`config.mk`:
```
export PLATFORM = ihp-sg13g2
export DESIGN_NAME = intersection_scheduler
export DESIGN_NICKNAME = d
export VERILOG_FILES = /design/src/rtl/intersection_scheduler.sv
export SDC_FILE = /design/constraint.sdc
export NUM_CORES = 1
export LEC_CHECK = 0
export BUFFER_PORTS_ARGS = -buffer_cell sg13g2_buf_2
export CORE_AREA = 22 22 95 98
export DETAILED_ROUTE_END_ITERATION = 12
export DIE_AREA = 0 0 117 120
export GPL_TIMING_DRIVEN = 0
export PLACE_DENSITY = 0.55
export RECOVER_POWER = 50
export SETUP_SLACK_MARGIN = 0.15
export SKIP_CTS_REPAIR_TIMING = 1
export SLEW_MARGIN = 25
export SYNTH_ARGS = -nofsm -noshare
export SYNTH_HDL_FRONTEND = slang
export SYNTH_SLANG_ARGS = --single-unit
```
`constraint.sdc`:
```
create_clock -name clk -period 1.35 [get_ports clk]
set_input_delay 0.135 -clock clk [delete_from_list [all_inputs] [get_ports clk]]
set_output_delay 0.135 -clock clk [all_outputs]
set_load 0.05 [all_outputs]
```
`src/rtl/intersection_scheduler.sv`:
```
// intersection_scheduler: two-approach (NS / EW) traffic-light scheduler with
// minimum/maximum green, yellow and all-red clearance timing, and latched
// vehicle requests.
// Optional pedestrian walk phase: define PED_WALK_EN to add ped_req, walk and
// the WALK state.
// All timing parameters must lie in 1..63, with GREEN_MIN <= GREEN_MAX.
module intersection_scheduler #(
  parameter int GREEN_MIN = 10,
  parameter int GREEN_MAX = 30,
  parameter int YELLOW_T  = 4,
  parameter int ALLRED_T  = 2,
  parameter int WALK_T    = 8
) (
  input  logic       clk,
  input  logic       reset_n,
  input  logic       enable,
  input  logic       req_ns,
  input  logic       req_ew,
`ifdef PED_WALK_EN
  input  logic       ped_req,
  output logic       walk,
`endif
  output logic       ns_red,
  output logic       ns_yellow,
  output logic       ns_green,
  output logic       ew_red,
  output logic       ew_yellow,
  output logic       ew_green,
  output logic [2:0] phase
);

  // The state encoding is also the externally visible phase code.
  typedef enum logic [2:0] {
    ST_ALL_RED = 3'd0,
    ST_NS_G    = 3'd1,
    ST_NS_Y    = 3'd2,
    ST_EW_G    = 3'd3,
    ST_EW_Y    = 3'd4
`ifdef PED_WALK_EN
    , ST_WALK  = 3'd5
`endif
  } state_e;

  // Final counter value of each phase; the counter is cleared on every state change.
  localparam logic [5:0] GMIN_LAST   = 6'(GREEN_MIN - 1);
  localparam logic [5:0] GMAX_LAST   = 6'(GREEN_MAX - 1);
  localparam logic [5:0] YELLOW_LAST = 6'(YELLOW_T - 1);
  localparam logic [5:0] ALLRED_LAST = 6'(ALLRED_T - 1);
`ifdef PED_WALK_EN
  localparam logic [5:0] WALK_LAST   = 6'(WALK_T - 1);
`endif

  // Direction of the most recently served green.
  localparam logic DIR_NS = 1'b0;
  localparam logic DIR_EW = 1'b1;

  state_e     state_q, state_d;
  logic [5:0] cnt_q, cnt_d;
  logic       lastDir_q, lastDir_d;
  logic       pendNs_q, pendNs_d;
  logic       pendEw_q, pendEw_d;
`ifdef PED_WALK_EN
  logic       pendPed_q, pendPed_d;
`endif

  logic       pedPending;
  logic       conflictNs;
  logic       conflictEw;
  logic       enterNs;
  logic       enterEw;
  logic       inGreen;
  state_e     vehNext;

`ifdef PED_WALK_EN
  assign pedPending = pendPed_q;
`else
  assign pedPending = 1'b0;
`endif

  // A green is challenged by a pending request from the cross approach or a pedestrian.
  assign conflictNs = pendEw_q | pedPending;
  assign conflictEw = pendNs_q | pedPending;

  assign enterNs = (state_d == ST_NS_G) && (state_q != ST_NS_G);
  assign enterEw = (state_d == ST_EW_G) && (state_q != ST_EW_G);
  assign inGreen = (state_q == ST_NS_G) || (state_q == ST_EW_G);

  // Vehicle arbitration: serve the approach opposite the last green first, then the same one, else default NS.
  always_comb begin
    vehNext = ST_NS_G;
    if (lastDir_q == DIR_EW) begin
      if (pendNs_q) begin
        vehNext = ST_NS_G;
      end else if (pendEw_q) begin
        vehNext = ST_EW_G;
      end
    end else begin
      if (pendEw_q) begin
        vehNext = ST_EW_G;
      end else if (pendNs_q) begin
        vehNext = ST_NS_G;
      end
    end
  end

  // State, counter, direction and request latches; reset drops straight to all-red with nothing pending.
  always_ff @(posedge clk or negedge reset_n) begin
    if (!reset_n) begin
      state_q   <= ST_ALL_RED;
      cnt_q     <= '0;
      lastDir_q <= DIR_EW;
      pendNs_q  <= 1'b0;
      pendEw_q  <= 1'b0;
`ifdef PED_WALK_EN
      pendPed_q <= 1'b0;
`endif
    end else begin
      state_q   <= state_d;
      cnt_q     <= cnt_d;
      lastDir_q <= lastDir_d;
      pendNs_q  <= pendNs_d;
      pendEw_q  <= pendEw_d;
`ifdef PED_WALK_EN
      pendPed_q <= pendPed_d;
`endif
    end
  end

  // Next-state selection; nothing advances while enable is low.
  always_comb begin
    state_d = state_q;
    if (enable) begin
      case (state_q)
        ST_ALL_RED: begin
          if (cnt_q == ALLRED_LAST) begin
`ifdef PED_WALK_EN
            state_d = pedPending ? ST_WALK : vehNext;
`else
            state_d = vehNext;
`endif
          end
        end
        ST_NS_G: begin
          if (conflictNs && ((!req_ns && (cnt_q >= GMIN_LAST)) || (cnt_q == GMAX_LAST))) begin
            state_d = ST_NS_Y;
          end
        end
        ST_NS_Y: begin
          if (cnt_q == YELLOW_LAST) begin
            state_d = ST_ALL_RED;
          end
        end
        ST_EW_G: begin
          if (conflictEw && ((!req_ew && (cnt_q >= GMIN_LAST)) || (cnt_q == GMAX_LAST))) begin
            state_d = ST_EW_Y;
          end
        end
        ST_EW_Y: begin
          if (cnt_q == YELLOW_LAST) begin
            state_d = ST_ALL_RED;
          end
        end
`ifdef PED_WALK_EN
        ST_WALK: begin
          if (cnt_q == WALK_LAST) begin
            state_d = vehNext;
          end
        end
`endif
        default: begin
          state_d = ST_ALL_RED;
        end
      endcase
    end
  end

  // Phase counter: clears on a state change, saturates during green, frozen while disabled.
  always_comb begin
    cnt_d = cnt_q;
    if (enable) begin
      if (state_d != state_q) begin
        cnt_d = '0;
      end else if (inGreen && (cnt_q == GMAX_LAST)) begin
        cnt_d = cnt_q;
      end else begin
        cnt_d = cnt_q + 6'd1;
      end
    end
  end

  // Request latches set on any cycle the input is high and clear on entry to the serving phase.
  always_comb begin
    pendNs_d = enterNs ? 1'b0 : (pendNs_q | req_ns);
    pendEw_d = enterEw ? 1'b0 : (pendEw_q | req_ew);
`ifdef PED_WALK_EN
    pendPed_d = ((state_d == ST_WALK) && (state_q != ST_WALK)) ? 1'b0 : (pendPed_q | ped_req);
`endif
  end

  // Remember which approach was served most recently.
  always_comb begin
    lastDir_d = lastDir_q;
    if (enterNs) begin
      lastDir_d = DIR_NS;
    end else if (enterEw) begin
      lastDir_d = DIR_EW;
    end
  end

  // Lamp decode from the state register: red unless in the approach's own green or yellow.
  always_comb begin
    ns_red    = 1'b1;
    ns_yellow = 1'b0;
    ns_green  = 1'b0;
    ew_red    = 1'b1;
    ew_yellow = 1'b0;
    ew_green  = 1'b0;
`ifdef PED_WALK_EN
    walk      = 1'b0;
`endif
    case (state_q)
      ST_NS_G: begin
        ns_red   = 1'b0;
        ns_green = 1'b1;
      end
      ST_NS_Y: begin
        ns_red    = 1'b0;
        ns_yellow = 1'b1;
      end
      ST_EW_G: begin
        ew_red   = 1'b0;
        ew_green = 1'b1;
      end
      ST_EW_Y: begin
        ew_red    = 1'b0;
        ew_yellow = 1'b1;
      end
`ifdef PED_WALK_EN
      ST_WALK: begin
        walk = 1'b1;
      end
`endif
      default: begin
        ns_red = 1'b1;
        ew_red = 1'b1;
      end
    endcase
  end

  assign phase = state_q;

endmodule

```
Word level (Yosys, flattened, before mapping)
Cells that the tools add are included.
- bits of input ports: 5
- register bits after elaboration: 12
- output and inout port bits: 9
- logic and storage cells: 61
- $add $sub $neg: 1
- bitwise logic cells: 2
- order comparisons: 1
- multiplexer cells: 21
- reductions and logical operators: 18
- equal/unequal tests: 13
- operators with widths (cell ; count):
    two-way mux 3 bit ; 7
    two-way mux 6 bit ; 2
    one-hot mux 3 bit (4 select lines) ; 1
    two-way mux 1 bit ; 10
    equality test 3 x 2 -> 1 bit (second input constant) ; 3
    logical AND 1 bit ; 7
    adder 6 x 1 -> 6 bit (second input constant) ; 1
    equality test 3 x 1 -> 1 bit (second input constant) ; 2
    equality test 6 x 1 -> 1 bit (second input constant) ; 1
    equality test 6 x 2 -> 1 bit (second input constant) ; 1
    equality test 6 x 5 -> 1 bit (second input constant) ; 1
    >= comparator 6 x 4 -> 1 bit (second input constant) ; 1
    OR reduction 2 bit ; 3
    equality test 3 bit (second input constant) ; 1
    zero test 3 bit ; 1
    logical OR 1 bit ; 3
    inequality test 3 x 1 -> 1 bit (second input constant) ; 1
    inequality test 3 x 2 -> 1 bit (second input constant) ; 1
    inequality test 3 bit ; 1
    zero test 1 bit ; 2
    two-way mux 2 bit ; 1
    inequality test 2 bit (second input constant) ; 1
    OR 1 bit ; 2
    AND reduction 2 bit ; 1
    nonzero test 2 bit ; 1

Logic depth before layout (Yosys ltp)
Gate-level depths: netlist of the first run.
- depth after elaboration: 11
- depth in mapped cells: 9

Least setup slack after synthesis of the first run
OpenSTA, ideal clock, no wires.
- path kind: register to register
- start point: reg state_q[1], in the netlist phase[1]
- end point: reg cnt_q[3]
- cell stages (with the launch flop): 8
- slack: -0.560 ns
- period minus slack after synthesis: 1.910 ns
- setup time: 0.127 ns
- arrival: 1.782 ns
- cell sequence: dfrbpq_1 inv_1 nor3_1 a21oi_1 a221oi_1 buf_2 nand4_1 o21ai_1
- longest elaborated chain between the ends: 7
- RTL lines (what ; RTL line ; text):
    start, declared ; 57 ; state_e state_q, state_d;
    start signal, assigned ; 118 ; state_q <= state_d;
    equality test 3 bit or equality test 3 x 2 -> 1 bit (tied branches) ; 133 ; case (state_q)
    OR reduction 2 bit (no line) ; - ;
    one-hot mux 3 bit (4 select lines) ; 133 ;
    two-way mux 3 bit ; 132 ; if (enable) begin
    inequality test 3 bit ; 181 ; if (state_d != state_q) begin
    inequality test 2 bit (no line) ; - ;
    AND reduction 2 bit (no line) ; - ;
    end signal, assigned ; 119 ; cnt_q <= cnt_d;
    end, declared ; 58 ; logic [5:0] cnt_q, cnt_d;
Parallel ways exist; a longest one is shown, timed or not.
A chain may end at the register's enable or synchronous reset.

Final worst setup path of the first run
- start point: reg cnt_q[2]
- end point: reg lastDir_q
- longest elaborated chain between the ends: 10
- RTL lines (what ; RTL line ; text):
    >= comparator 6 x 4 -> 1 bit ; 144, 154 ;
    logical AND 1 bit (on tied branches) ; 144, 154 ;
    logical OR 1 bit (on tied branches) ; 144, 154 ;
    logical AND 1 bit (on tied branches) ; 144, 154 ;
    two-way mux 3 bit (on tied branches) ; 144, 154 ;
    one-hot mux 3 bit (4 select lines) (*) ; 133 ;
    two-way mux 3 bit (*) ; 132 ;
    equality test 3 x 1 -> 1 bit or equality test 3 x 2 -> 1 bit (tied branches) ; 84, 85 ;
    logical AND 1 bit (on tied branches) ; 84, 85 ;
    two-way mux 1 bit or nonzero test 2 bit (tied branches) ; - ;
    end signal, assigned ; 120 ; lastDir_q <= lastDir_d;
    end, declared ; 59 ; logic lastDir_q, lastDir_d;
Every way passes the cells marked *; elsewhere a longest branch is shown, timed or not.

==> results of run 1 <==
## kinds of logic after synthesis
group,after synthesis
and+or+nand+nor,69
buffers and inverters,15
AOI/OAI and AO/OA,30
DFF,12
## metal layers
layer   track usage [%]  vias to the layer above
Metal1                -                      532
Metal2             9.91                      527
Metal3             5.28                       64
Metal4                0                        0
Metal5                0                        -
## Yosys cell counts, types with 4 or more instances
cell type	n	area, um^2
inv_1	11	59.9
nand2b_1	5	45.4
a21oi_1	7	63.5
dfrbpq_1	12	588
a21o_1	4	50.8
nand3_1	6	54.4
and2_1	6	54.4
nor2_1	13	94.3
nor3_1	6	54.4
nand2_1	8	58.1
o21ai_1	15	136
nor4_1	8	87.1
## cell type report
cell class              count  area [um^2]
repair buffers             33          303
plain buffers               4         39.9
clock buffers               4         50.8
flip-flops and latches     12          601
multi-input cells          99         1030
inverters                  11         68.9
fillers                   335         3110
## path summary, 6_finish.rpt
path                                start  slack [ns]         to  cells past startpoint
worst max-delay path             cnt_q[2]       -0.08  lastDir_q                      9
worst min-delay path               req_ew        0.15   pendEw_q                      3
worst max register to register   cnt_q[2]       -0.08  lastDir_q                      9
worst min register to register  lastDir_q        0.32  lastDir_q                      1
max in group asynchronous         reset_n        0.90  lastDir_q                      2
min in group asynchronous         reset_n        0.32   phase[0]                      2
## registers in the layout, summed over array words and instances, names as in the netlist
name,flops
pendEw_q,1
pendNs_q,1
phase,3
lastDir_q,1
cnt_q,6
## worst reg2reg max path: stages, from the launching register on
cell      delay [ns]
dfrbpq_2        0.20
buf_8           0.08
buf_4           0.07
or4_1           0.21
nor4_2          0.14
buf_2           0.13
nand2_2         0.07
a221oi_1        0.20
and2_1          0.15
a21o_1          0.07
## power groups by stage
stage / logic (W) / clock network, W / registers, W
after CTS: 0.000860 / 0.000175 / 0.000779
after detailed placement: 0.000853 / 0 / 0.000787
after global routing: 0.00112 / 0.000187 / 0.000809
final: 0.00104 / 0.000170 / 0.000793
after global placement: 0.000822 / 0 / 0.000800
after floorplan: 0.000594 / 0 / 0.000811
## per-stage QoR
step                setup TNS (ns)  util, %  power [W]  hold slack (ns)
detailed placement           -1.30     35.3    0.00164            0.301
CTS                          -1.46     36.3    0.00181            0.147
global placement            -0.544     34.5    0.00162            0.299
global route                 -1.43     40.3    0.00211            0.169
floorplan                        0        -    0.00141            0.232
finish                      -0.463     40.3    0.00200            0.149
==> impl_metrics.json, run 1 <==
{
  "top_layer_used": "Metal4",
  "rows": 19,
  "die_w_um": 117,
  "cts_made_buffers": 3,
  "core_um2": 5210,
  "n_tap_cell": 0,
  "power_density_nw_per_um2": 953,
  "drt_iter0_drc": 123,
  "synth_comb_area_leader": "simple AND/OR/NAND/NOR gates",
  "slowest_delay_ns": 0.21,
  "synth.distinct_cells": 26,
  "synth.avg_cell_area_um2": 13.1,
  "final_cell_mix": "buf_1 (19), o21ai_1 (15), buf_2 (15)",
  "synthXorXnorAreaFrac_pct": 0,
  "fin_crit_ns": 1.43,
  "p_comb_share_pct": 51.9,
  "rsz0062_at_grt": "true",
  "internal_power_w": 0.00118,
  "cpMaxStageDelayCell": "or4_1",
  "grt_max_degree": 9,
  "die_area_um2": 14000,
  "layout.cells.non_filler": 163,
  "p_clk_share_pct": 8.5,
  "clkSlewWorstSetupHoldPaths_ns": 0.05,
  "synth-main-ff-cell": "dfrbpq_1",
  "via_per_inst": 6.89,
  "hold_class": "in2reg",
  "leakage_nw": 204,
  "synth-compound-area-share_pct": 18.5,
  "seq_power_share_pct": 39.6,
  "drive_gt1_share_pct": 27.6,
  "violations": "setup timing",
  "start_kind": "flip-flop",
  "wl_per_cell_um": 24.4,
  "wl_metal2_um": 2060,
  "cts-root-buf": "buf_4",
  "layout_commonest_cell": "buf_1",
  "area_growth_pct": 27.2,
  "drc": 0,
  "place_congestion": 0.481,
  "p_sw_share_pct": 40.8,
  "cts_buffer_depth": 2,
  "nets": 169,
  "maxSlewViolCount": 0,
  "antenna_left": 0,
  "h-tree-depth": 1,
  "synth-seq-area-share_pct": 35.6,
  "synth_cells": 126,
  "ir_worst_vdd_uv": 5230,
  "status": "finished, violations left",
  "placed_cells": 145,
  "fin_skew_ns": 0.00175,
  "antenna_found_initial": 0,
  "cp-end-kind": "flip-flop",
  "design_area_um2": 2100,
  "dieHeight_um": 120,
  "portBuffers": 13,
  "clock.fmax_ghz": 0.699,
  "cts_tree": "done",
  "wl_metal3_um": 1620,
  "routed_wirelength_um": 3980,
  "synth_mux_area_share_pct": 0,
  "overflow": 0,
  "synth-simple-area-share_pct": 39.8,
  "io-pin-count": 14,
  "finalHoldViolations": 0,
  "cp_max_fo": 5,
  "grt_pass1_vias": 956,
  "worstSetupPathType": "reg2reg",
  "cpLargestDelayFamily": "simple AND/OR/NAND/NOR gates",
  "synth-seq-cells": 12,
  "drv_fanout": 0,
  "clkLatencyLatePin_ns": 0.17,
  "max_slew.worst_pin.slew_ns": 0.241,
  "final-setup-viol-count": 9,
  "fin_ws_ns": -0.0798,
  "dpl_cell_area_um2": 1840,
  "cap_violations": 0,
  "grtUsageTotal_pct": 3.63,
  "dp_slack_ns": -0.186,
  "grt_pass1_wl_um": 5750,
  "path_buf_inv": 3,
  "netlist_area_um2": 1650,
  "worstPathRequired_ns": 1.41,
  "dp_hpwl_um": 2930,
  "crit_chain": "buf_8, buf_4, or4_1, nor4_2, buf_2, nand2_2, a221oi_1, and2_1, a21o_1",
  "antenna_cells": 0,
  "max-slew-margin-rel_pct": 90.4,
  "p_sw_w": 0.000815,
  "syn_nets": 131,
  "num_vias": 1123,
  "wl_metal4_um": 301,
  "yosysWarnings": 1,
  "finalCritPeriodShare_pct": 106,
  "firstDrtPassIters": 4,
  "initial_core_util_pct": 31.7,
  "cp.arrival_ns": 1.49,
  "clkSinkCount": 12
}
No activity file was read; power rests on OpenSTA's default activity.
==> run 2: changes to the inputs <==
Settings changed: REMOVE_ABC_BUFFERS set to 1.
==> run 2 against run 1 <==
Compared with the run above: the flow still finishes with violations (setup timing); die area stayed put; clock power shrank 5%; register-to-register slack lost 0.05 ns; largest cell class unchanged; highest routed layer is now Metal5.
==> impl_metrics.json, run 2 (same netlist as run 1, synthesis figures left out) <==
{
  "clkLatencyLatePin_ns": 0.17,
  "cts_buffer_depth": 2,
  "cts_tree": "done",
  "initial_core_util_pct": 31.7,
  "final_cell_mix": "buf_1 (21), o21ai_1 (15), buf_2 (13)",
  "routed_wirelength_um": 4160,
  "p_clk_share_pct": 8.3,
  "overflow": 0,
  "status": "finished, violations left",
  "power_density_nw_per_um2": 969,
  "hold_class": "in2reg",
  "cp_max_fo": 8,
  "layout_commonest_cell": "buf_1",
  "die_w_um": 117,
  "h-tree-depth": 1,
  "place_congestion": 0.470,
  "fin_tns_setup_ns": -0.777,
  "finalHoldViolations": 0,
  "core_um2": 5210,
  "drc": 0,
  "dieHeight_um": 120,
  "internal_power_w": 0.00114,
  "leakage_nw": 204,
  "drt_iter0_drc": 144,
  "final-setup-viol-count": 9,
  "p_sw_share_pct": 41.0,
  "num_vias": 1105,
  "worstPathRequired_ns": 1.39,
  "area_growth_pct": 21.2,
  "fin_crit_ns": 1.48,
  "antenna_left": 0,
  "max-slew-margin-rel_pct": 89.2,
  "cap_violations": 0,
  "p_comb_share_pct": 50.7,
  "cp-end-kind": "flip-flop",
  "p_sw_w": 0.000794,
  "die_area_um2": 14000,
  "fin_util_pct": 38.4,
  "io-pin-count": 14,
  "maxSlewViolCount": 0,
  "drv_fanout": 0,
  "largest_reg_flops": 6,
  "clkSlewWorstSetupHoldPaths_ns": 0.05,
  "drive_gt1_share_pct": 18.6,
  "portBuffers": 13,
  "worstSetupPathType": "reg2reg",
  "total_power_w": 0.00194,
  "clkSinkCount": 12,
  "via_per_inst": 6.86,
  "seq_power_share_pct": 40.9,
  "fin_skew_ns": 0.00201,
  "clock.fmax_ghz": 0.676,
  "antenna_found_initial": 0,
  "max_slew.worst_pin.slew_ns": 0.270,
  "grt_max_degree": 9,
  "regMostFlops": "cnt_q",
  "cts-root-buf": "buf_4",
  "firstDrtPassIters": 4,
  "rows": 19,
  "fin_ws_ns": -0.130,
  "cp.arrival_ns": 1.52,
  "antenna_cells": 0,
  "cts_made_buffers": 3,
  "grt_pass1_wl_um": 6140,
  "dp_slack_ns": -0.415,
  "holdWs_ns": 0.139,
  "nets": 168,
  "grt_pass1_vias": 969,
  "finalCritPeriodShare_pct": 110,
  "ir_worst_vdd_uv": 6530,
  "start_kind": "flip-flop",
  "wl_per_cell_um": 25.8,
  "grtUsageTotal_pct": 3.91,
  "dp_hpwl_um": 2950,
  "violations": "setup timing",
  "n_tap_cell": 0,
  "rsz0062_at_grt": "true"
}
-- run 2: cell count changes in the layout (fill, tap and decap cells not counted), sizes merged --
cell	delta
buf	-2
-- run 2: worst paths after layout --
path                            from        end  slack (ns)  cells past startpoint
max in group asynchronous    reset_n   cnt_q[1]        0.89                      2
setup reg to reg            cnt_q[2]   cnt_q[1]       -0.13                      9
hold reg to reg            lastDir_q  lastDir_q        0.32                      1
min in group asynchronous    reset_n   pendNs_q        0.31                      2
setup / recovery            cnt_q[2]   cnt_q[1]       -0.13                      9
hold / removal                req_ew   pendEw_q        0.14                      3
-- run 2: layout make-up --
type                            instances  area (um^2)
Sequential cell                        12          597
Fill cell                             354         3210
Multi-Input combinational cell         99          987
Inverter                               11         63.5
Clock buffer                            3         43.5
Timing Repair Buffer                   36          308
-- run 2: metal layers --
layer	wire (um)	vias up	track usage [%]	share of wire [%]
Metal1	-	532	-	-
Metal2	2250	504	11.7	54
Metal3	1540	67	4.95	37
Metal4	367	2	0	8.8
Metal5	1	-	0	0.024
-- run 2: worst max-delay path: stages, from the launching register on --
cell and delay [ns]:
dfrbpq_2 0.20, buf_8 0.08, or3_1 0.18, a221oi_1 0.26, nand2_1 0.14, a221oi_1 0.16, buf_2 0.15, buf_1 0.10
o21ai_1 0.05, o21ai_1 0.04
-- run 2: power groups by stage --
stage | clock network [W] | registers (W) | logic, W
global placement | 0 | 0.000812 | 0.000756
floorplan | 0 | 0.000812 | 0.000544
finish | 0.000161 | 0.000793 | 0.000983
global route | 0.000183 | 0.000806 | 0.00108
CTS | 0.000170 | 0.000778 | 0.000811
detailed placement | 0 | 0.000786 | 0.000805
-- run 2: through the flow --
stage          area, um^2  cells
3_3_place_gp         1730    135
6_report             2000    161
5_1_grt              2000    161
4_1_cts              1820    145
2_1_floorplan        1610    122
3_5_place_dp         1780    142
